[config.mk]
export PLATFORM = ihp-sg13g2
export DESIGN_NAME = echo_request_m2p
export DESIGN_NICKNAME = d
export VERILOG_FILES = /design/src/rtl/echo_request_m2p.sv
export SDC_FILE = /design/constraint.sdc
export NUM_CORES = 1
export LEC_CHECK = 0
export BUFFER_PORTS_ARGS = -buffer_cell sg13g2_buf_1
export CAP_MARGIN = 20
export CORE_ASPECT_RATIO = 0.6
export CORE_MARGIN = 25
export CORE_UTILIZATION = 53
export DETAILED_ROUTE_END_ITERATION = 16
export PLACE_DENSITY_LB_ADDON = 0.08
export SLEW_MARGIN = 30
export SYNTH_ARGS = -nofsm -noshare
export SYNTH_HDL_FRONTEND = slang
export SYNTH_SLANG_ARGS = --single-unit
[constraint.sdc]
create_clock -name CLK -period 1.76 [get_ports CLK]
set_input_delay 0.088 -clock CLK [delete_from_list [all_inputs] [get_ports CLK]]
set_output_delay 0.088 -clock CLK [all_outputs]
set_load 0.02 [all_outputs]
[src/rtl/echo_request_m2p.sv]
// ----------------------------------------------------------------------------
// echo_request_m2p
// Host-side initiator for the EchoRequest interface. Each say / say2 / setLeds
// method call is marshalled into one pipe word (16-bit tag + 128-bit payload),
// buffered in a small FIFO and issued on pipe_enq.
//
// Ports
//   CLK, nRST                       clock, async active-low reset
//   method_say__ENA/_v/__RDY        say(v[31:0])
//   method_say2__ENA/_a/_b/__RDY    say2(a[15:0], b[15:0])
//   method_setLeds__ENA/_v/__RDY    setLeds(v[7:0])
//   pipe_enq__ENA/_v/__RDY          outgoing pipe word (144 bits)
//   sent_count                      words issued since reset (wraps)
//   multi_err                       sticky: more than one method strobed at once
// ----------------------------------------------------------------------------
module echo_request_m2p #(
    parameter int DEPTH = 4,
    parameter int TAGW  = 16,
    parameter int PAYW  = 128
) (
    input  logic                 CLK,
    input  logic                 nRST,
    input  logic                 method_say__ENA,
    input  logic [31:0]          method_say_v,
    output logic                 method_say__RDY,
    input  logic                 method_say2__ENA,
    input  logic [15:0]          method_say2_a,
    input  logic [15:0]          method_say2_b,
    output logic                 method_say2__RDY,
    input  logic                 method_setLeds__ENA,
    input  logic [7:0]           method_setLeds_v,
    output logic                 method_setLeds__RDY,
    output logic                 pipe_enq__ENA,
    output logic [TAGW+PAYW-1:0] pipe_enq_v,
    input  logic                 pipe_enq__RDY,
    output logic [31:0]          sent_count,
    output logic                 multi_err
);

    localparam int WORDW = TAGW + PAYW;
    localparam int PW    = $clog2(DEPTH);
    localparam int CW    = PW + 1;

    localparam logic [TAGW-1:0] TAG_SAY  = TAGW'(0);
    localparam logic [TAGW-1:0] TAG_SAY2 = TAGW'(1);
    localparam logic [TAGW-1:0] TAG_LEDS = TAGW'(2);

    logic [WORDW-1:0] mem_q [DEPTH];
    logic [WORDW-1:0] mem_d [DEPTH];
    logic [PW-1:0]    wr_ptr_q, wr_ptr_d;
    logic [PW-1:0]    rd_ptr_q, rd_ptr_d;
    logic [CW-1:0]    count_q, count_d;
    logic [31:0]      sent_count_q, sent_count_d;
    logic             multi_err_q, multi_err_d;

    logic             not_full;
    logic             non_empty;
    logic             accept;
    logic             issue;
    logic [1:0]       ena_cnt;
    logic [WORDW-1:0] enc_word;

    // Word encoding; priority say > say2 > setLeds when several strobe together.
    always_comb begin
        enc_word = '0;
        if (method_say__ENA) begin
            enc_word[WORDW-1 -: TAGW] = TAG_SAY;
            enc_word[PAYW-1 -: 32]    = method_say_v;
        end else if (method_say2__ENA) begin
            enc_word[WORDW-1 -: TAGW] = TAG_SAY2;
            enc_word[PAYW-1 -: 16]    = method_say2_a;
            enc_word[PAYW-17 -: 16]   = method_say2_b;
        end else if (method_setLeds__ENA) begin
            enc_word[WORDW-1 -: TAGW] = TAG_LEDS;
            enc_word[PAYW-1 -: 8]     = method_setLeds_v;
        end
    end

    always_comb begin
        // Fullness is judged on the registered count only, so a word draining
        // this cycle never frees a slot for a same-cycle call.
        not_full  = (count_q < CW'(DEPTH));
        non_empty = (count_q != '0);
        ena_cnt   = {1'b0, method_say__ENA} + {1'b0, method_say2__ENA}
                  + {1'b0, method_setLeds__ENA};
        accept    = not_full && (ena_cnt != 2'd0);
        issue     = non_empty && pipe_enq__RDY;

        mem_d = mem_q;
        if (accept) mem_d[wr_ptr_q] = enc_word;

        wr_ptr_d = accept ? wr_ptr_q + PW'(1) : wr_ptr_q;
        rd_ptr_d = issue  ? rd_ptr_q + PW'(1) : rd_ptr_q;

        count_d = count_q;
        case ({accept, issue})
            2'b10:   count_d = count_q + CW'(1);
            2'b01:   count_d = count_q - CW'(1);
            default: count_d = count_q;
        endcase

        sent_count_d = issue ? sent_count_q + 32'd1 : sent_count_q;
        multi_err_d  = multi_err_q || (ena_cnt > 2'd1);
    end

    always_ff @(posedge CLK or negedge nRST) begin
        if (!nRST) begin
            for (int i = 0; i < DEPTH; i++) mem_q[i] <= '0;
            wr_ptr_q     <= '0;
            rd_ptr_q     <= '0;
            count_q      <= '0;
            sent_count_q <= '0;
            multi_err_q  <= 1'b0;
        end else begin
            mem_q        <= mem_d;
            wr_ptr_q     <= wr_ptr_d;
            rd_ptr_q     <= rd_ptr_d;
            count_q      <= count_d;
            sent_count_q <= sent_count_d;
            multi_err_q  <= multi_err_d;
        end
    end

    // RDY is gated by nRST directly so it drops the moment reset is asserted.
    assign method_say__RDY     = nRST && not_full;
    assign method_say2__RDY    = nRST && not_full;
    assign method_setLeds__RDY = nRST && not_full;

    assign pipe_enq__ENA = issue;
    assign pipe_enq_v    = non_empty ? mem_q[rd_ptr_q] : '0;
    assign sent_count    = sent_count_q;
    assign multi_err     = multi_err_q;

endmodule

### Yosys cells after proc, flatten, opt, wreduce, memory -nomap -nowiden

Index checks and enable logic that the tools add are counted.
Widths: inputs -> output; s select.

| storage, ports and cells | value |
|---|---|
| register bits | 616 |
| memories kept | 0 |
| bits in read-only memories | 0 |
| bits in latches | 0 |
| RAM bits | 0 |
| logic and storage cells | 45 |

| operators by class | value |
|---|---|
| reduce and logical (&&, ||, !) cells | 8 |
| muxes and demuxes | 12 |
| $mul | 0 |
| add/sub/neg operators | 7 |
| bitwise gates (word level) | 2 |
| shifts and indexed selects | 0 |
| eq/ne operators | 2 |
| div/mod/pow operators | 0 |
| magnitude comparators | 5 |

Operators with widths:

| operator | number |
|---|---|
| $bwmux 576 | 1 |
| $mux 144 | 4 |
| $bmux 144 s2 | 1 |
| $demux 144 s2 | 1 |
| $mux 48 | 1 |
| $add 32x1->32 const B | 1 |
| $mux 24 | 1 |
| $mux 10 | 2 |
| $ge 3x3->1 const B | 2 |
| $not 2->3 | 2 |
| $pmux 3 s2 | 1 |
| $add 2x1->2 const B | 2 |
| $logic_and 1x1->1 | 4 |
| $reduce_bool 2->1 | 2 |
| $add 3x1->3 const B | 1 |
| $lt 3x1->1 const B | 1 |
| $lt 3x3->1 const B | 1 |
| $reduce_bool 3->1 | 1 |
| $sub 3x1->3 const B | 1 |
| $add 1x1->2 | 1 |
| $add 2x1->2 | 1 |
| $eq 2x1->1 const B | 1 |
| $eq 2x2->1 const B | 1 |
| $gt 2x1->1 const B | 1 |
| $logic_or 1x1->1 | 1 |

### Logic depth before layout (Yosys ltp)

Gate-level depths: netlist of the first run.

| logic depth | value |
|---|---|
| depth after elaboration | 6 |
| mapped depth | 9 |

### Worst setup path after synthesis of the first run

Ideal clock, no wire load.

| path | value |
|---|---|
| path type | register to register |
| start | register sent_count_q[3], in the netlist sent_count[3] |
| end | register sent_count_q[20], in the netlist sent_count[20] |
| data required time | 1.635 ns |
| cell stages (with the launch flop) | 7 |
| period minus slack after synthesis | 1.375 ns |
| data arrival time | 1.250 ns |
| path slack | 0.385 ns |
| cell sequence | dfrbpq_1 > and2_2 > nand4_1 > nor4_2 > buf_8 > nand3_1 > xnor2_1 |

| between the ends | value |
|---|---|
| word-level cells in the longest chain between the ends | 1 |

RTL lines:

| element | RTL line | text |
|---|---|---|
| start, declared | 53 | `logic [31:0] sent_count_q, sent_count_d;` |
| start signal, assigned | 119 | `sent_count_q <= sent_count_d;` |
| $add 32x1->32 | 102 | `sent_count_d = issue ? sent_count_q + 32'd1 : sent_count_q;` |

Every way passes these cells.
A chain may end at the register's enable or synchronous reset.

### Worst setup path in the final report of the first run

| path | value |
|---|---|
| start | register count_q[2] |
| end | output port pipe_enq_v[106] |

| between the ends | value |
|---|---|
| word-level cells in the longest chain between the ends | 2 |

RTL lines:

| element | RTL line | text |
|---|---|---|
| start, declared | 52 | `logic [CW-1:0] count_q, count_d;` |
| start signal, assigned | 118 | `count_q <= count_d;` |
| $reduce_bool 3->1 | 83 | `non_empty = (count_q != '0);` |
| $mux 144 | 130 | `assign pipe_enq_v = non_empty ? mem_q[rd_ptr_q] : '0;` |
| end, declared | 34 | `output logic [TAGW+PAYW-1:0] pipe_enq_v,` |

Every way passes these cells.

==> results.toml, run 1 <==
[routing]
drt_iter0_drc = 283
wl_metal4_microns = 626
route.detailed.drc = 0
metal3_length_microns = 15400
dr_total_vias = 6362
ant_nets = 0
wl_metal2_microns = 19100
viasPerCell = 5.93
first_pass_iters = 4
routed_wl_microns = 35100
wire_per_inst_microns = 32.7

[sta]
finalCriticalPeriod_ns = 1.60
relSlewSlack_pct = 83.9
slew_violations = 0
setup_viol = 0
drv_fanout = 1
fin_skew_ns = 0.00523
worst_pin_slew_ns = 0.403
fmax_ghz = 0.625
hold_violations = 0
min_period_over_period_pct = 90.9
tns_ns = 0
rsz0062_at_grt = "no"
setup_ws_ns = 0.160

[place]
hpwl_microns = 28300
io_buffers = 148
place.gp.congestion = 0.560
dp_slack_ns = 0.193
place_area_sq_um = 17000

[setup_path]
cp.depth = 7
critical-path-top-delay-family = "buffers and inverters"
r2r_end = "sent_count[30]"
crit_fanout = 8
r2r_cells = 6
r2r-start = "sent_count[3]"
critPathBufInv = 5
end_kind = "output pin"
crit_top_cell = "buf_2"
slowest_delay_ns = 0.25
worst_setup_path_start_kind = "register"
startpoint = "count_q[2]"
cp.required_ns = 1.67
critPathCapture = "pipe_enq_v[106]"
r2r_setup_slack_ns = 0.21
slowest_stage = "dfrbpq_1"
path_cells = "nor3_2 -> buf_4 -> buf_2 -> buf_2 -> buf_2 -> nor2b_1 -> buf_1"
crit_type = "register to output pin"
cp.arrival_ns = 1.51

[floorplan]
die_w_microns = 271
tap_cells = 0
row_count = 34
die-area_sq_um = 49600
die_height_microns = 183
core_sq_um = 28400
start_util_pct = 54.9
ios = 259

[global_routing]
grt_pass1_vias = 7019
grt_overflow = 0
grt_start_max_net_pins = 17
grt_pass1_wl_microns = 52400
antenna_found_initial = 0
grt_usage_pct = 9.15

[run_status]
violations = "max-fanout violations"
status = "finished, violations left"

[layout]
area_growth_pct = 20.0
final_core_util_pct = 65.9
stdcell_area_sq_um = 18700
layout-drive-gt1-share_pct = 7.46
nets = 1137
num_antenna_cells = 0
nFillCells = 1273

[yosys]
synthSimpleGateAreaFrac_pct = 10.8
synth_comb_area_leader = "multiplexers"
synth_xor_area_share_pct = 3.63
synth_area_sq_um = 15600
ys_warn_count = 1
netlist_instances = 805
synth-seq-cells = 176
seq_area_frac_synth_pct = 55.3
syn_area_per_cell_sq_um = 19.4
synthMuxAreaShare_pct = 13.0
synth-compound-area-share_pct = 8.57
synth_flop_cell = "dfrbpq_1"
synth.distinct_cells = 31

[power]
ir_drop_mv = 9.77
leakage_nw = 744
powerDensity_nw_per_um2 = 914
p_total_mw = 17.1

[cts]
clockRootBuffer = "buf_8"
clock_latency_ns = 0.37
cts.path.max_buffers = 3
cts-htree-levels = 5
clk_pin_slew_ns = 0.03
cts_num_sinks = 176
cts_buffers = 49
tritoncts = "built"

[hold_path]
hold_class = "primary input to register"

[flow_run]
maxCapViolations = 0
worst min-delay path by stage:
stage	slack [ns]	cells after the start	endpoint	from
after floorplan	0.17	1	count_q[2]	pipe_enq__RDY
after global placement	0.27	2	mem_q[113]	mem_q[113]
after detailed placement	0.28	2	mem_q[117]	mem_q[117]
after CTS	0.01	3	mem_q[253]	method_say_v[13]
after global routing	0.02	3	mem_q[388]	method_say2_b[4]
final	0.03	3	mem_q[253]	method_say_v[13]
through the flow:
| step | hold slack, ns | std cells |
|---|---|---|
| floorplan | 0.169 | 914 |
| global placement | 0.273 | 1005 |
| detailed placement | 0.279 | 1005 |
| CTS | 0.00976 | 1073 |
| global route | 0.0183 | 1073 |
| finish | 0.0282 | 1073 |
sequential cells by signal (all words and copies together) (netlist names):
name / cells
count_q: 3
mem_q: 136
multi_err: 1
rd_ptr_q: 2
sent_count: 32
wr_ptr_q: 2
cell usage after synthesis (all sizes together), types with 2 or more instances:
master	n	share of area (%)
mux2	40	4.7
nand4	10	0.70
xor2	3	0.28
a21oi	74	4.3
nor4	3	0.28
nand3	15	0.87
nor3	4	0.28
dfrbpq	176	55
and3	2	0.16
nor2	77	3.6
xnor2	36	3.4
nand2b	2	0.12
nor2b	39	2.3
nand2	43	2.0
and2	5	0.30
a22oi	32	2.2
mux4	34	8.3
inv	4	0.14
o21ai	35	2.0
buf	167	8.5
area by class of cell:
class | instances | area [sq um] | share of cell area (%)
Multi-Input combinational cell | 457 | 5620 | 30.1
Sequential cell | 176 | 8620 | 46.1
Clock inverter | 16 | 87.1 | 0.466
Clock buffer | 49 | 1500 | 8.04
Timing Repair Buffer | 261 | 2050 | 11.0
Inverter | 4 | 21.8 | 0.116
Tie cell | 110 | 798 | 4.27
cells by family after synthesis:
family | count (synthesis)
xor gates and xnor gates | 39
AOI/OAI and AO/OA | 141
muxes | 74
buffers and inverters | 171
other | 1
and+or+nand+nor | 203
DFF | 176
placed cells by master (no fill, tap or decap), types with 3 or more instances in the layout:
master	netlist	layout
a21oi_1	74	74
a22oi_1	32	32
and2_1	4	4
buf_1	145	233
buf_16	0	16
buf_2	15	16
buf_4	3	5
buf_8	4	37
dfrbpq_1	176	176
dlygate4sd3_1	0	3
inv_1	4	20
mux2_1	40	40
mux4_1	34	34
nand2_1	43	43
nand3_1	15	15
nand4_1	10	10
nor2_1	75	75
nor2b_1	39	39
o21ai_1	35	35
tielo	1	110
xnor2_1	36	36
xor2_1	3	3
layer usage:
metal | share of wire [%] | global-route usage (%) | vias to the layer above
Metal1 | - | - | 3261
Metal2 | 54 | 22.3 | 3021
Metal3 | 44 | 14.7 | 80
Metal4 | 1.8 | 0.357 | 0
Metal5 | 0 | 0 | -
tightest hold or removal path, stage by stage:
cell     delay, ns
buf_1         0.05
a22oi_1       0.12
a21oi_1       0.08
report_power, final:
part | switching [mW] | internal, mW
logic | 2.36 | 2.34
clock network | 1.33 | 2.72
registers | 0.650 | 7.69
total | 4.34 | 12.8
timing repair:
item,4_1_cts,5_1_grt
resized for setup,3,2
setup buffers,0,0
pin swaps,0,0
hold buffers,3,0
setup endpoints to repair,8,8
endpoints found under the hold margin,3,0
Note: power is estimated with default switching activity, not from simulation.
==> inputs of run 2 (changes only) <==
Settings changed: CORE_ASPECT_RATIO 0.6 to 2, CORE_UTILIZATION 53 to 45.
==> run 2 against run 1 <==
  * The flow still finishes with violations (max-fanout violations)
  * Critical path depth decreased by 2
  * Design area increased by 1.7%
  * Count of clock-buffer cells in the layout stayed put
  * Routed wire length shrank 2.2%
  * Non-clock buffer count up 28
  * First-iteration DRC count grew 7.4%
  * Critical path type unchanged
  * Critical endpoint is now pipe_enq_v[104]
==> results.toml, run 2 (same netlist as run 1, synthesis figures left out) <==
[routing]
ant_nets = 0
dr_total_vias = 6476
viasPerCell = 5.88
first_pass_iters = 4
route.detailed.drc = 0
wire_per_inst_microns = 31.2
drt_iter0_drc = 304
routed_wl_microns = 34300

[layout]
layout.cells.non_filler = 1101
final_core_util_pct = 55.7
layout-drive-gt1-share_pct = 6.81
top_register = "mem_q"
layout_commonest_cell = "buf_1"
nets = 1165
area_growth_pct = 22.1
stdcell_area_sq_um = 19000
num_antenna_cells = 0
final_cell_mix = "buf_1, dfrbpq_1, tielo, nor2_1, a21oi_1"
largest_register_ff_count = 136

[global_routing]
use_metal3_pct = 14.1
grt_pass1_vias = 6960
grt_pass1_wl_microns = 51700
use_metal2_pct = 18.9
grtUsagemetal4_pct = 0
antenna_found_initial = 0
busiest_layer = "Metal2"
grt_overflow = 0
grt_usage_pct = 8.12
grt_start_max_net_pins = 17

[power]
powerDensity_nw_per_um2 = 898
leakage_nw = 1070
p_total_mw = 17.1
ir_drop_mv = 13.8

[cts]
clk_pin_slew_ns = 0.03
clockRootBuffer = "buf_8"
tritoncts = "built"
clock_latency_ns = 0.37
cts.path.max_buffers = 3
cts_buffers = 49
postCtsSetupBuffers = 0
cts-htree-levels = 5
cts_num_sinks = 176

[floorplan]
tap_cells = 0
die-area_sq_um = 56900
die_w_microns = 182
row_count = 69
ios = 259
start_util_pct = 45.6
die_height_microns = 313
core_sq_um = 34200

[flow_run]
maxCapViolations = 0

[sta]
worst_pin_slew_ns = 0.401
hold_violations = 0
fmax_ghz = 0.633
holdWs_ns = 0.0167
rsz0062_at_grt = "no"
relSlewSlack_pct = 84.0
finalCriticalPeriod_ns = 1.58
min_period_over_period_pct = 89.8
fin_skew_ns = 0.00470
tns_ns = 0
slew_violations = 0
setup_ws_ns = 0.179
drv_fanout = 1
setup_viol = 0

[hold_path]
hold_class = "primary input to register"

[place]
dp_slack_ns = 0.245
place_area_sq_um = 17000
hpwl_microns = 27300
place.gp.congestion = 0.606
io_buffers = 148
dp.cells = 1012

[setup_path]
crit_fanout = 7
worst_setup_path_start_kind = "register"
cp.required_ns = 1.67
cp.arrival_ns = 1.49
slowest_delay_ns = 0.30
path_cells = "buf_2 -> buf_8 -> mux4_1 -> nor2b_1 -> buf_1"
slowest_stage = "dfrbpq_1"
end_kind = "output pin"
crit_type = "register to output pin"

[run_status]
violations = "max-fanout violations"
status = "finished, violations left"
-- run 2: cell count changes in the layout (fill, tap and decap cells not counted) --
cell,before,now
dlygate4sd3_1,3,24
buf_1,233,245
buf_4,5,2
buf_8,37,34
buf_2,16,17
-- run 2: path summary, 6_finish.rpt --
kind	from	end	slack, ns	cells after the start
worst min-delay path	method_say2_b[12]	mem_q[396]	0.02	3
worst max register to register	sent_count[3]	sent_count[27]	0.23	6
max in group asynchronous	nRST	mem_q[268]	1.00	4
min in group asynchronous	nRST	mem_q[398]	0.24	2
worst max-delay path	rd_ptr_q[0]	pipe_enq_v[104]	0.18	5
worst min register to register	sent_count[31]	sent_count[31]	0.27	1
-- run 2: repair_timing --
| action | in CTS | in global routing |
|---|---|---|
| hold buffers | 24 | 0 |
| cloned | 0 | 0 |
| endpoints found under the hold margin | 30 | 0 |
| resized for setup | 3 | 1 |
| setup endpoints to repair | 16 | 8 |
-- run 2: area by class of cell --
class | count | area [sq um]
Timing Repair Buffer | 289 | 2380
Sequential cell | 176 | 8620
Inverter | 4 | 21.8
Tie cell | 110 | 798
Clock inverter | 16 | 87.1
Fill cell | 1807 | 15100
Multi-Input combinational cell | 457 | 5620
Clock buffer | 49 | 1500
-- run 2: where the power goes --
group | switching, mW | internal, mW
clock | 1.29 | 2.72
combinational | 2.40 | 2.34
sequential | 0.631 | 7.69
total | 4.32 | 12.8
-- run 2: layer usage --
layer	part of all wire, %	routed length [microns]
Metal4	1.2	427
Metal5	0.023	8
Metal2	49	16800
Metal3	50	17100
-- run 2: worst max-delay path: cells and delay by family (launching register included) --
kind,cells,cell delay [ns]
buf+inv,3,0.52
flops,1,0.30
mux,1,0.22
simple gates,1,0.09
==> inputs of run 3 (changes only) <==
Settings changed: ABC_AREA from default to 1, CTS_CLUSTER_SIZE from default to 6.
==> run 3 against run 2 <==
  * The run ends with max-fanout violations, negative setup slack unresolved
  * Count of clock-buffer cells in the layout unchanged
  * Core utilization increased by 0.50 points
  * Hold slack improved by 0.013 ns
  * Total power increased by 1.9%
  * Largest power group unchanged
  * Sequential share of layout area decreased by 1.5 points
  * First-iteration DRC count increased by 0.33%
  * Critical endpoint is now sent_count[28]
  * Combinational power increased by 9.5%
  * Synthesized cell count increased by 29%
  * Critical path type is now register to register
  * Global-route usage increased by 0.58 points
  * Cell count increased by 24%
  * Maximum frequency decreased by 28%
  * Clock skew increased by 0.0044 ns
==> results.toml, run 3 <==
[cts]
clock_latency_ns = 0.38
cts.path.max_buffers = 3
tritoncts = "built"
cts-htree-levels = 5
cts_buffers = 49
clockRootBuffer = "buf_8"
cts_num_sinks = 176
clk_pin_slew_ns = 0.03

[yosys]
ys_warn_count = 1
synth_flop_cell = "dfrbpq_1"
syn_area_per_cell_sq_um = 15.4
netlist_instances = 1037
synth_comb_area_leader = "compound AO/OA/AOI/OAI gates"
synth_top_area_share_pct = 53.9
synthTopCellsByCount = "buf_1, dfrbpq_1, a21oi_1, nor2_1, o21ai_1"
netlist_top_cells_area = "dfrbpq_1, a21oi_1, buf_1, o21ai_1, nor2_1"
synth.distinct_cells = 24
synth_xor_area_share_pct = 2.18
synth_area_sq_um = 16000
synthMuxAreaShare_pct = 1.93
synth_area_leader_cell = "dfrbpq_1"
synthSimpleGateAreaFrac_pct = 13.9
seq_area_frac_synth_pct = 53.9
synth-seq-cells = 176
synth-compound-area-share_pct = 17.2

[layout]
largest_register_ff_count = 136
layout-drive-gt1-share_pct = 7.11
nets = 1428
area_growth_pct = 23.2
layout_commonest_cell = "buf_1"
top_register = "mem_q"
num_antenna_cells = 0
final_cell_mix = "buf_1, dfrbpq_1, a21oi_1, tielo, inv_1"
final_core_util_pct = 56.2

[floorplan]
die_height_microns = 317
start_util_pct = 45.6
ios = 259
die-area_sq_um = 58000
die_w_microns = 183
row_count = 70
core_sq_um = 35100
tap_cells = 0

[setup_path]
crit_top_cell = "nor3_2"
end_kind = "register"
cp.arrival_ns = 2.44
r2r_setup_slack_ns = -0.43
worst_setup_path_start_kind = "register"
cp.required_ns = 2.01
slowest_stage = "dfrbpq_2"
crit_type = "register to register"
crit_fanout = 2
path_cells = "nand2_2 -> nor3_2 -> nand4_1 -> nor3_2 -> nand4_1 -> nor3_2 -> nand4_1 -> nor3_2 -> nand4_1 -> buf_4 -> nor3_2 -> nand4_1 -> nor3_2 -> buf_1 -> buf_2 -> xnor2_1"
slowest_delay_ns = 0.19

[run_status]
status = "finished, violations left"
violations = "max-fanout violations, negative setup slack"

[sta]
setup_ws_ns = -0.434
holdWs_ns = 0.0301
drv_fanout = 1
finalCriticalPeriod_ns = 2.19
worst_pin_slew_ns = 0.322
min_period_over_period_pct = 125
slew_violations = 0
hold_violations = 0
relSlewSlack_pct = 87.2
fin_skew_ns = 0.00906
setup_viol = 11
rsz0062_at_grt = "yes"
fmax_ghz = 0.456

[routing]
ant_nets = 0
first_pass_iters = 4
dr_total_vias = 7508
viasPerCell = 5.50
route.detailed.drc = 0
wire_per_inst_microns = 27.3
routed_wl_microns = 37300
drt_iter0_drc = 305

[place]
hpwl_microns = 29500
place.gp.congestion = 0.584
io_buffers = 148

[global_routing]
grt_usage_pct = 8.69
grt_pass1_wl_microns = 56200
grt_start_max_net_pins = 17
antenna_found_initial = 0
grt_pass1_vias = 7754
grt_overflow = 0

[hold_path]
hold_class = "primary input to register"

[flow_run]
maxCapViolations = 0

[power]
p_total_mw = 17.4
leakage_nw = 1070
powerDensity_nw_per_um2 = 884
ir_drop_mv = 18.8
==> run 3: cell types whose count changed after synthesis, sizes merged, moves of 23 or more <==
cell,change
o21ai,+58
mux4,-34
nand2b,+48
nor2b,-27
mux2,-23
a21oi,+96
inv,+78
==> run 3: final cells by class <==
class | instances | area [sq um]
repair buffers | 330 | 2570
clock buffers | 49 | 1500
fillers | 1964 | 15400
clock inverters | 16 | 87.1
flip-flops and latches | 176 | 8630
tie cells | 110 | 798
inverters | 82 | 454
multi-input cells | 601 | 5660
==> run 3: stage by stage <==
| stage | instances | setup slack, ns | area (sq um) | TNS, ns |
|---|---|---|---|---|
| 6_report | 1364 | -0.434 | 19700 | -2.92 |
| 5_1_grt | 1364 | -0.635 | 19700 | -5.04 |
| 2_1_floorplan | 1146 | -0.734 | 16800 | -4.09 |
| 4_1_cts | 1369 | -0.398 | 19700 | -3.87 |
| 3_3_place_gp | 1285 | -0.345 | 17900 | -2.33 |
| 3_5_place_dp | 1285 | -0.403 | 17900 | -2.75 |
==> run 3: worst paths after layout <==
path,from,to,cells past startpoint
setup / recovery,sent_count[1],sent_count[28],16
hold / removal,method_say2_b[15],mem_q[111],3
setup reg to reg,sent_count[1],sent_count[28],16
hold reg to reg,mem_q[251],mem_q[251],2
max in group asynchronous,nRST,mem_q[257],4
min in group asynchronous,nRST,mem_q[411],2
==> run 3: cell families (layout without fill, tap and decap cells) <==
kind of cell,after synthesis,count (layout)
AOI/OAI and AO/OA,296,296
and+or+nand+nor,264,264
buffers and inverters,259,477
DFF,176,176
xor gates and xnor gates,24,24
muxes,17,17
other,1,110
==> run 3: per-layer routing <==
layer | wire [microns] | global-route usage, % | vias to the layer above
Metal5 | 38 | 0 | -
Metal4 | 307 | 0 | 8
Metal2 | 19900 | 22.0 | 3406
Metal3 | 17100 | 13.7 | 87
Metal1 | - | - | 4007
==> run 3: power by group <==
| group | total, mW | internal (mW) | switching, mW |
|---|---|---|---|
| Combinational | 5.20 | 1.96 | 3.23 |
| Sequential | 8.16 | 7.67 | 0.489 |
| Clock | 4.06 | 2.73 | 1.33 |
| Total | 17.4 | 12.4 | 5.06 |
==> run 3: repair_timing <==
action                                  4_1_cts  5_1_grt
endpoints found under the hold margin         2        0
pin swaps                                     5        7
hold buffers                                  5        0
setup buffers                                14        8
endpoints found under the setup margin       18       41
gates resized for setup                       6       12
==> run 3: worst max-delay path, delay by kind of cell, from the launching register on <==
kind	cells	cell delay, ns
XOR/XNOR	1	0.08
buffers and inverters	3	0.29
flip-flops	1	0.19
AND/OR/NAND/NOR	12	1.53
